## src/rtl/vram_arbiter.sv

```systemverilog
// Single-port video RAM arbiter: display fetch owns its slots,
// CPU and draw engine share the remaining cycles round-robin.
module vram_arbiter #(
    parameter int AW       = 17,
    parameter int DW       = 16,
    parameter int H_ACTIVE = 640,
    parameter int V_ACTIVE = 480,
    parameter int WPL      = H_ACTIVE / 4
) (
    input  logic          ckVideo,
    input  logic          rst,
    input  logic [9:0]    adrHor,
    input  logic [9:0]    adrVer,
    output logic [DW-1:0] dispWord,
    output logic          dispValid,
    input  logic          cpuReq,
    input  logic          cpuWe,
    input  logic [AW-1:0] cpuAdr,
    input  logic [DW-1:0] cpuWdata,
    output logic          cpuGnt,
    output logic [DW-1:0] cpuRdata,
    output logic          cpuRvalid,
    input  logic          drwReq,
    input  logic [AW-1:0] drwAdr,
    input  logic [DW-1:0] drwWdata,
    output logic          drwGnt,
    output logic [AW-1:0] ramAdr,
    output logic          ramWe,
    output logic [DW-1:0] ramWdata,
    input  logic [DW-1:0] ramRdata
);

    typedef enum logic [1:0] {
        TAG_NONE,
        TAG_DISP,
        TAG_CPU
    } tag_t;

    localparam logic [9:0] H_LIM = 10'(H_ACTIVE);
    localparam logic [9:0] V_LIM = 10'(V_ACTIVE);

    logic          disp_slot;
    logic [AW-1:0] disp_adr;
    logic          cpu_elig;
    logic          drw_elig;
    logic          pick_cpu;
    logic          pick_drw;
    logic          last_gnt;
    tag_t          tag_cmd;
    tag_t          tag_ret;

    assign disp_slot = (adrHor < H_LIM) && (adrVer < V_LIM)
                    && (adrHor[1:0] == 2'b00);
    assign disp_adr  = AW'(adrVer) * AW'(WPL) + AW'(adrHor[9:2]);

    // A requester whose grant is on the bus right now may be dropping
    // its request; skipping it this cycle avoids a double grant.
    assign cpu_elig = cpuReq && !cpuGnt;
    assign drw_elig = drwReq && !drwGnt;

    // last_gnt: 0 = CPU won last, 1 = draw engine won last
    assign pick_cpu = !disp_slot && cpu_elig && (!drw_elig || last_gnt);
    assign pick_drw = !disp_slot && drw_elig && (!cpu_elig || !last_gnt);

    always_ff @(posedge ckVideo) begin
        if (rst) begin
            ramAdr   <= '0;
            ramWe    <= 1'b0;
            ramWdata <= '0;
            cpuGnt   <= 1'b0;
            drwGnt   <= 1'b0;
            last_gnt <= 1'b1;
            tag_cmd  <= TAG_NONE;
            tag_ret  <= TAG_NONE;
        end else begin
            cpuGnt  <= pick_cpu;
            drwGnt  <= pick_drw;
            tag_ret <= tag_cmd;
            if (disp_slot) begin
                ramAdr  <= disp_adr;
                ramWe   <= 1'b0;
                tag_cmd <= TAG_DISP;
            end else if (pick_cpu) begin
                ramAdr   <= cpuAdr;
                ramWe    <= cpuWe;
                ramWdata <= cpuWdata;
                tag_cmd  <= cpuWe ? TAG_NONE : TAG_CPU;
                last_gnt <= 1'b0;
            end else if (pick_drw) begin
                ramAdr   <= drwAdr;
                ramWe    <= 1'b1;
                ramWdata <= drwWdata;
                tag_cmd  <= TAG_NONE;
                last_gnt <= 1'b1;
            end else begin
                ramWe   <= 1'b0;
                tag_cmd <= TAG_NONE;
            end
        end
    end

    // Valids are masked while reset is held so no stale read leaks out.
    assign dispWord  = ramRdata;
    assign cpuRdata  = ramRdata;
    assign dispValid = !rst && (tag_ret == TAG_DISP);
    assign cpuRvalid = !rst && (tag_ret == TAG_CPU);

endmodule

```

## config.mk

```make
export PLATFORM = ihp-sg13g2
export DESIGN_NAME = vram_arbiter
export DESIGN_NICKNAME = d
export VERILOG_FILES = /design/src/rtl/vram_arbiter.sv
export SDC_FILE = /design/constraint.sdc
export NUM_CORES = 1
export LEC_CHECK = 0
export BUFFER_PORTS_ARGS = -buffer_cell sg13g2_buf_4
export CAP_MARGIN = 20
export CELL_PAD_IN_SITES_DETAIL_PLACEMENT = 1
export CELL_PAD_IN_SITES_GLOBAL_PLACEMENT = 1
export CORE_MARGIN = 25
export CORE_UTILIZATION = 35
export CTS_BUF_LIST = sg13g2_buf_8
export CTS_CLUSTER_SIZE = 7
export DETAILED_ROUTE_END_ITERATION = 8
export GPL_ROUTABILITY_DRIVEN = 1
export GPL_TIMING_DRIVEN = 0
export HOLD_SLACK_MARGIN = 0.15
export PLACE_DENSITY_LB_ADDON = 0.15
export SYNTH_ARGS = -nofsm -noshare
export SYNTH_HDL_FRONTEND = slang
export SYNTH_SLANG_ARGS = --single-unit
export TNS_END_PERCENT = 30
```

## constraint.sdc

```tcl
create_clock -name ckVideo -period 2.3 [get_ports ckVideo]
set_input_delay 0.46 -clock ckVideo [delete_from_list [all_inputs] [get_ports ckVideo]]
set_output_delay 0.46 -clock ckVideo [all_outputs]
set_load 0.005 [all_outputs]
```

==> results of run 1 <==
==> cell families after synthesis <==
group / Yosys count / synth area share, %
other: 1 / 0.119
AOI/OAI and AO/OA: 82 / 13.6
buffers and inverters: 81 / 12.2
xor gates and xnor gates: 21 / 5.01
muxes: 39 / 11.6
DFF: 41 / 33.0
and+or+nand+nor: 176 / 24.5
==> per-stage QoR <==
step	instance area, um^2	hold slack (ns)	TNS [ns]	cells
after floorplan	6380	0.246	0	481
after global placement	8600	0.249	0	634
after detailed placement	8790	0.253	-1.24	660
after CTS	9040	0.260	0	676
after global routing	9040	0.269	0	676
final	9040	0.256	0	676
==> synthesized netlist by cell type (4+ instances only) <==
library cell,n
nor2_1,57
buf_1,50
dfrbpq_1,41
mux2_1,39
nand2_1,38
a21oi_1,35
o21ai_1,23
xnor2_1,19
nor3_1,18
nor2b_1,15
inv_1,12
a22oi_1,11
nand3_1,10
a221oi_1,7
buf_2,7
and2_1,6
buf_4,6
nand2b_1,6
nand4_1,6
nor4_1,6
a21o_1,5
buf_8,5
or3_1,4
==> sequential cells by signal, summed over array words and instances (netlist names) <==
register and cells:
ramAdr 17, last_gnt 1, ramWdata 16, drwGnt 1, cpuGnt 1, tag_ret 2
tag_cmd 2, ramWe 1
==> report_power, final <==
| group | internal (mW) | switching, mW |
|---|---|---|
| Sequential | 1.04 | 0.0218 |
| Combinational | 0.329 | 0.245 |
| Clock | 0.297 | 0.203 |
| Total | 1.67 | 0.469 |
==> worst max-delay path, stage by stage <==
cell,delay [ns]
buf_16,0.06
buf_2,0.09
buf_1,0.18
nand4_1,0.19
nand3_1,0.08
buf_1,0.13
and2_1,0.11
buf_2,0.07
buf_1,0.18
buf_2,0.15
buf_2,0.16
mux2_1,0.19
nor2_1,0.07
nor3_1,0.05
==> area by class of cell <==
class	count	share of cell area, %
multi-input combinational	318	36.8
timing repair buffer	179	26.7
sequential	41	22.2
buffer	69	7.48
tie	41	3.29
clock buffer	9	2.35
inverter	12	0.722
clock inverter	7	0.421
==> per-layer routing <==
metal   track usage [%]  up-vias
Metal4                0        0
Metal1                -     1925
Metal2             19.2     1589
Metal3             13.2       27
Metal5                0        -
==> placed cells by master, fill, tap and decap left out, types with 15 or more instances in the layout <==
cell,instances
buf_4,159
buf_1,73
nor2_1,56
dfrbpq_1,41
tiehi,41
mux2_1,39
nand2_1,38
a21oi_1,35
o21ai_1,23
inv_1,19
xnor2_1,19
nor3_1,18
nor2b_1,15
==> worst paths after layout <==
kind	slack (ns)	start	endpoint
hold / removal	0.26	tag_cmd[0]	tag_ret[0]
hold reg to reg	0.26	tag_cmd[0]	tag_ret[0]
setup / recovery	0.19	adrVer[5]	ramWdata[10]
setup reg to reg	0.81	drwGnt	ramWdata[10]
==> impl_metrics.json, run 1 <==
{
  "run_status": "finished, final reports clean",
  "worstSetupPathType": "input port to flip-flop",
  "hpwl_um": 17500,
  "synth.cell_area_um2": 6090,
  "maxSlewViolCount": 0,
  "wl_metal3_um": 9340,
  "cp-start-kind": "input port",
  "clock_skew_ns": 0.00416,
  "worstMarginPinSlew_ns": 0.337,
  "cellLeakagePower_nw": 486,
  "max-cap-violations": 0,
  "hold_path.class": "flip-flop to flip-flop",
  "finalCriticalPeriod_ns": 2.11,
  "p_per_area_nw_per_um2": 237,
  "min_path_cells": 1,
  "fanout_violations": 0,
  "netlist.area_leader.share_pct": 33.0,
  "core_um2": 16800,
  "yosysTopAreaCell": "dfrbpq_1",
  "die_x_um": 182,
  "via_count": 3541,
  "power.total_mw": 2.14,
  "tritoncts": "done",
  "rsz0062_at_grt": "no",
  "worstSkewPairLatency_ns": 0.17,
  "drive_above_1_share_pct": 28.0,
  "drtPass1Iterations": 4,
  "highest_layer": "Metal4",
  "finish.utilization_pct": 53.7,
  "hold_violations": 0,
  "htreeDepth": 3,
  "die_h_um": 182,
  "grt.total_usage_pct": 7.95,
  "nets": 778,
  "wl_um": 19900,
  "cp-end-kind": "flip-flop",
  "drtIter0Drc": 158,
  "finalSetupViolCount": 0,
  "drcViolationCount": 0,
  "fill_cells": 1209,
  "dp_slack_ns": -0.138,
  "rr_worst_depth": 10,
  "ys_warn_count": 1,
  "syn-instance-count": 441,
  "antenna_found_initial": 0,
  "fmax_mhz": 474,
  "viasPerCell": 5.24,
  "cts_resized": 0,
  "rows": 34,
  "area.sequential_um2": 2010,
  "multi_input_area_um2": 3330,
  "critical_path_required_ns": 2.35,
  "cts.clk_slew.worst_paths_ns": 0.03,
  "arrival_ns": 2.16,
  "cp_max_fo": 8,
  "wl_per_cell_um": 29.4,
  "cts_setup_buffers": 0,
  "synthFlopType": "dfrbpq_1",
  "setup_ws_ns": 0.190,
  "port_buffers": 153,
  "antenna_left": 0,
  "first_global_vias": 3955,
  "grt_pass1_wl_um": 29600,
  "wl_metal2_um": 10300,
  "cts-root-buf": "buf_8",
  "yosys-top-cells-area": "dfrbpq_1, mux2_1, nor2_1, buf_1, a21oi_1",
  "numCtsBuffers": 9,
  "routabilityCongestion": 0.599,
  "irDropWorstVdd_v": 0.00316,
  "synth-seq-cells": 41,
  "relSlewSlack_pct": 86.6,
  "start_util_pct": 36.1,
  "nWellTaps": 0,
  "cts_hold_buf": 0,
  "seq_area_frac_synth_pct": 33.0,
  "synth_cell_type_count": 33,
  "cts.sinks": 41,
  "clock_path_buffers": 2,
  "grt_max_degree": 9,
  "route.metal4.wl_um": 225,
  "grt-ovfl-total": 0,
  "io_pins": 177,
  "syn_area_per_cell_um2": 13.8,
  "die-area_um2": 33100,
  "timing.final.crit_share_pct": 91.7,
  "antenna_cells": 0,
  "area_growth_pct": 48.6
}
Power figures use the tool's default switching activity.
==> run 2: changes to the inputs <==
--- a/config.mk
+++ b/config.mk
@@ -11,7 +11,7 @@
 export CELL_PAD_IN_SITES_GLOBAL_PLACEMENT = 1
 export CORE_MARGIN = 25
 export CORE_UTILIZATION = 35
-export CTS_BUF_LIST = sg13g2_buf_8
+export CTS_BUF_LIST = sg13g2_buf_4 sg13g2_buf_8
 export CTS_CLUSTER_SIZE = 7
 export DETAILED_ROUTE_END_ITERATION = 8
 export GPL_ROUTABILITY_DRIVEN = 1
==> run 2 against run 1 <==
- sequential share of layout area grew 0.21 points
- count of clock-buffer cells in the layout is the same
- global-route usage is essentially flat
- final cell count is the same
- design area shrank 0.94%
- die area is the same
- sequential power is essentially flat
- routed wire length grew 0.25%
- critical path depth is the same
- first-iteration DRC count shrank 8.2%
- power shrank 8.0%
- critical endpoint is now ramWdata[12]
==> impl_metrics.json, run 2 (synthesis gave the netlist of run 1 again) <==
{
  "irDropWorstVdd_v": 0.00315,
  "top_regs": "ramAdr: 17 flops, ramWdata: 16 flops",
  "placed_cell_area_um2": 8790,
  "die_x_um": 182,
  "core_um2": 16800,
  "htreeDepth": 3,
  "hpwl_um": 17500,
  "area.sequential_um2": 2010,
  "port_buffers": 153,
  "nWellTaps": 0,
  "rows": 34,
  "cp_max_fo": 8,
  "start_util_pct": 36.1,
  "maxSlewViolCount": 0,
  "wl_metal2_um": 10400,
  "cts-root-buf": "buf_4",
  "cp-start-kind": "input port",
  "min_from": "tag_cmd[0]",
  "final_common_cell": "buf_4",
  "cellLeakagePower_nw": 489,
  "cts_setup_buffers": 0,
  "route.metal4.wl_um": 179,
  "drcViolationCount": 0,
  "fanout_violations": 0,
  "grt_pass1_wl_um": 29600,
  "arrival_ns": 2.23,
  "antenna_found_initial": 0,
  "worstMarginPinSlew_ns": 0.368,
  "antenna_left": 0,
  "whs_ns": 0.256,
  "relSlewSlack_pct": 85.3,
  "dp_slack_ns": -0.138,
  "via_count": 3556,
  "critical_path.startpoint": "adrVer[5]",
  "worstSetupPathType": "input port to flip-flop",
  "cp-end-kind": "flip-flop",
  "critical_path_required_ns": 2.41,
  "reg2reg_from": "drwGnt",
  "die-area_um2": 33100,
  "antenna_cells": 0,
  "p_per_area_nw_per_um2": 220,
  "routabilityCongestion": 0.599,
  "worstSkewPairLatency_ns": 0.23,
  "mostFrequentLayoutCells": "buf_4, buf_1, nor2_1",
  "hold_violations": 0,
  "cts.clk_slew.worst_paths_ns": 0.05,
  "grt.total_usage_pct": 7.97,
  "rsz0062_at_grt": "no",
  "finalCriticalPeriod_ns": 2.12,
  "finalSetupViolCount": 0,
  "drtPass1Iterations": 4,
  "max-cap-violations": 0,
  "wl_um": 20000,
  "clock_path_buffers": 2,
  "hold_path.class": "flip-flop to flip-flop",
  "final_area_um2": 8960,
  "timing.final.crit_share_pct": 92.3,
  "clock_skew_ns": 0.00619,
  "tritoncts": "done",
  "cts.sinks": 41,
  "grt_max_degree": 9,
  "fmax_mhz": 471,
  "grt-ovfl-total": 0,
  "io_pins": 177,
  "multi_input_area_um2": 3330,
  "largest_register": "ramAdr",
  "first_global_vias": 3956,
  "largest_reg_flops": 17,
  "drtIter0Drc": 145,
  "nets": 778,
  "die_h_um": 182,
  "area_growth_pct": 47.2,
  "viasPerCell": 5.26,
  "run_status": "finished, final reports clean",
  "wl_per_cell_um": 29.5,
  "drive_above_1_share_pct": 27.7,
  "numCtsBuffers": 9,
  "fill_cells": 1215,
  "power.total_mw": 1.97,
  "setup_ws_ns": 0.176,
  "wl_metal3_um": 9380
}
run 2: cell types whose count changed in the layout (fill, tap and decap cells not counted):
cell / delta
buf_8: -9
buf_4: +9
buf_1: +2
buf_2: -2
run 2: layout make-up:
class                           count  share of cell area, %
Buffer                             69                   7.55
Clock buffer                        9                   1.46
Clock inverter                      7                  0.425
Inverter                           12                  0.729
Multi-Input combinational cell    318                   37.2
Sequential cell                    41                   22.4
Tie cell                           41                   3.32
Timing Repair Buffer              179                   26.9
run 2: worst max-delay path, stage by stage:
cell and delay [ns]:
buf_16 0.06, buf_2 0.09, buf_1 0.18, nand4_1 0.19, nand3_1 0.08, buf_1 0.13, and2_1 0.11, buf_2 0.07
buf_1 0.18, buf_1 0.15, buf_1 0.21, mux2_1 0.21, nor2_1 0.06, nor3_1 0.04
run 2: layer usage:
layer   share of wire, %  global-route usage, %
Metal5                 0                      0
Metal4              0.90                      0
Metal3                47                   13.2
Metal2                52                   19.4
run 2: final timing paths:
kind,endpoint,slack [ns],depth (start not counted)
worst max-delay path,ramWdata[12],0.18,14
worst min-delay path,tag_ret[0],0.26,1
worst max register to register,ramWdata[12],0.75,10
worst min register to register,tag_ret[0],0.26,1
run 2: repair_timing:
item,CTS,global route
gates resized for setup,0,2
hold buffers,0,0
endpoints found under the setup margin,0,3
run 2: where the power goes:
group | switching [mW] | internal (mW)
sequential | 0.0219 | 1.04
combinational | 0.245 | 0.329
clock | 0.178 | 0.153
run 2: stage by stage:
| stage | setup TNS (ns) | instances | utilization [%] |
|---|---|---|---|
| floorplan | 0 | 481 | - |
| global placement | 0 | 634 | 51.0 |
| detailed placement | -1.24 | 660 | 52.2 |
| CTS | 0 | 676 | 53.2 |
| global route | 0 | 676 | 53.2 |
| finish | 0 | 676 | 53.2 |
==> run 3: changes to the inputs <==
--- a/config.mk
+++ b/config.mk
@@ -9,6 +9,7 @@
 export CAP_MARGIN = 20
 export CELL_PAD_IN_SITES_DETAIL_PLACEMENT = 1
 export CELL_PAD_IN_SITES_GLOBAL_PLACEMENT = 1
+export CORE_ASPECT_RATIO = 0.9
 export CORE_MARGIN = 25
 export CORE_UTILIZATION = 35
 export CTS_BUF_LIST = sg13g2_buf_4 sg13g2_buf_8
==> run 3 against run 2 <==
- hold slack gained 0.0097 ns
- flip-flop and latch count is the same
- sequential share of layout area is essentially flat
- global-route usage is essentially flat
- power grew 0.54%
- sequential power is essentially flat
- clock skew shrank 0.0020 ns
- setup slack lost 0.0071 ns
- clock power grew 2%
- count of clock-buffer cells in the layout is the same
- critical path type unchanged
- critical endpoint is now ramAdr[13]
- highest routed layer unchanged
==> impl_metrics.json, run 3 (synthesis gave the netlist of run 1 again) <==
{
  "run_status": "finished, final reports clean",
  "cp-end-kind": "flip-flop",
  "die-area_um2": 33100,
  "rows": 32,
  "largest_register": "ramAdr",
  "relSlewSlack_pct": 85.9,
  "instances_no_fill": 676,
  "mostFrequentLayoutCells": "buf_4, buf_1, nor2_1",
  "area.sequential_um2": 2010,
  "p_per_area_nw_per_um2": 221,
  "cts.sinks": 41,
  "cp-start-kind": "input port",
  "io_pins": 177,
  "placed_cell_area_um2": 8790,
  "finalSetupTns_ns": 0,
  "antenna_found_initial": 0,
  "htreeDepth": 3,
  "whs_ns": 0.266,
  "finish.utilization_pct": 53.6,
  "finalSetupViolCount": 0,
  "final_common_cell": "buf_4",
  "worstSkewPairLatency_ns": 0.23,
  "hold_end": "tag_ret[1]",
  "antenna_cells": 0,
  "hold_violations": 0,
  "drtIter0Drc": 115,
  "die_x_um": 189,
  "fill_cells": 1215,
  "antenna_left": 0,
  "timing.final.crit_share_pct": 92.7,
  "clock_path_buffers": 2,
  "drcViolationCount": 0,
  "maxSlewViolCount": 0,
  "worstSetupPathType": "input port to flip-flop",
  "drtPass1Iterations": 4,
  "max-cap-violations": 0,
  "clock_skew_ns": 0.00417,
  "hpwl_um": 17100,
  "area_growth_pct": 47.2,
  "reg2reg_from": "drwGnt",
  "cp_max_fo": 8,
  "metal2_usage_pct": 18.4,
  "drive_above_1_share_pct": 27.7,
  "grt-ovfl-total": 0,
  "cts_hold_buf": 0,
  "multi_input_area_um2": 3330,
  "nets": 778,
  "r2r-end": "ramAdr[13]",
  "hold_path.class": "flip-flop to flip-flop",
  "cellLeakagePower_nw": 478,
  "fmax_mhz": 469,
  "rsz0062_at_grt": "no",
  "min_path_cells": 1,
  "tritoncts": "done",
  "min_from": "tag_cmd[1]",
  "viasPerCell": 5.26,
  "arrival_ns": 2.25,
  "first_global_vias": 4009,
  "wl_per_cell_um": 29.3,
  "routabilityCongestion": 0.610,
  "largest_reg_flops": 17,
  "place_inst": 660,
  "critical_path_required_ns": 2.41,
  "finalCriticalPeriod_ns": 2.13,
  "start_util_pct": 36.4,
  "via_count": 3553,
  "grt.total_usage_pct": 7.99,
  "port_buffers": 153,
  "regToRegSetupSlack_ns": 0.78,
  "grt_pass1_wl_um": 29500,
  "irDropWorstVdd_v": 0.00434,
  "numCtsBuffers": 9,
  "nWellTaps": 0,
  "grt_use_metal4_pct": 0,
  "rr_worst_depth": 11,
  "final_area_um2": 8960,
  "cts.clk_slew.worst_paths_ns": 0.05,
  "top_regs": "ramAdr: 17 flops, ramWdata: 16 flops",
  "die_h_um": 175,
  "grt_max_degree": 9,
  "wl_um": 19800,
  "use_metal3_pct": 14.0,
  "cts-root-buf": "buf_4",
  "core_um2": 16700,
  "worstMarginPinSlew_ns": 0.353,
  "grt.busiest_layer": "Metal2",
  "fanout_violations": 0
}
run 3: cell count changes in the layout (fill, tap and decap cells not counted):
cell	previous run	this run
buf_1	75	74
buf_2	8	9
nor2_1	56	57
nor2_2	1	0
run 3: per-layer routing:
metal   share of wire, %  wire length [um]  up-vias
Metal1                 -                 -     1930
Metal2                50              9940     1582
Metal3                49              9730       41
Metal4              0.84               167        0
Metal5                 0                 0        -
run 3: worst max-delay path by stage:
stage                    from  slack [ns]          to  depth (start not counted)
global route        adrVer[5]        0.02  ramAdr[13]                         15
floorplan           adrVer[0]        0.52  ramAdr[15]                          9
global placement    adrVer[3]        0.23  ramAdr[16]                          9
finish              adrVer[5]        0.17  ramAdr[13]                         15
CTS                 adrVer[5]        0.05  ramAdr[13]                         15
detailed placement  adrVer[5]       -0.21  ramAdr[13]                         15
run 3: worst max-delay path: stages:
cell and delay, ns:
buf_16 0.05, buf_2 0.09, buf_1 0.19, nand4_1 0.20
nand3_1 0.08, buf_1 0.14, and2_1 0.11, buf_2 0.08
buf_1 0.17, buf_2 0.15, buf_2 0.16, nor2b_1 0.16
nor4_1 0.07, a21oi_1 0.08, nor2_1 0.04
run 3: area by class of cell:
| type | instances | share of cell area (%) |
|---|---|---|
| plain buffers | 69 | 7.56 |
| clock buffers | 9 | 1.46 |
| clock inverters | 7 | 0.425 |
| inverters | 12 | 0.729 |
| multi-input cells | 318 | 37.1 |
| flip-flops and latches | 41 | 22.4 |
| tie cells | 41 | 3.32 |
| repair buffers | 179 | 26.9 |
run 3: repair_timing:
| item | CTS | global route |
|---|---|---|
| endpoints found under the hold margin | 0 | 0 |
| endpoints found under the setup margin | 0 | 12 |
| setup buffers | 0 | 0 |
| resized for setup | 0 | 2 |
run 3: where the power goes:
group | switching [mW] | total, mW | internal (mW)
logic | 0.248 | 0.577 | 0.329
registers | 0.0212 | 1.06 | 1.04
clock network | 0.187 | 0.340 | 0.153
run 3: stage by stage:
| step | setup slack [ns] | power, mW |
|---|---|---|
| after floorplan | 0.519 | 1.37 |
| after global placement | 0.234 | 1.62 |
| after detailed placement | -0.207 | 1.65 |
| after CTS | 0.0542 | 2.00 |
| after global routing | 0.0176 | 2.08 |
| final | 0.169 | 1.98 |
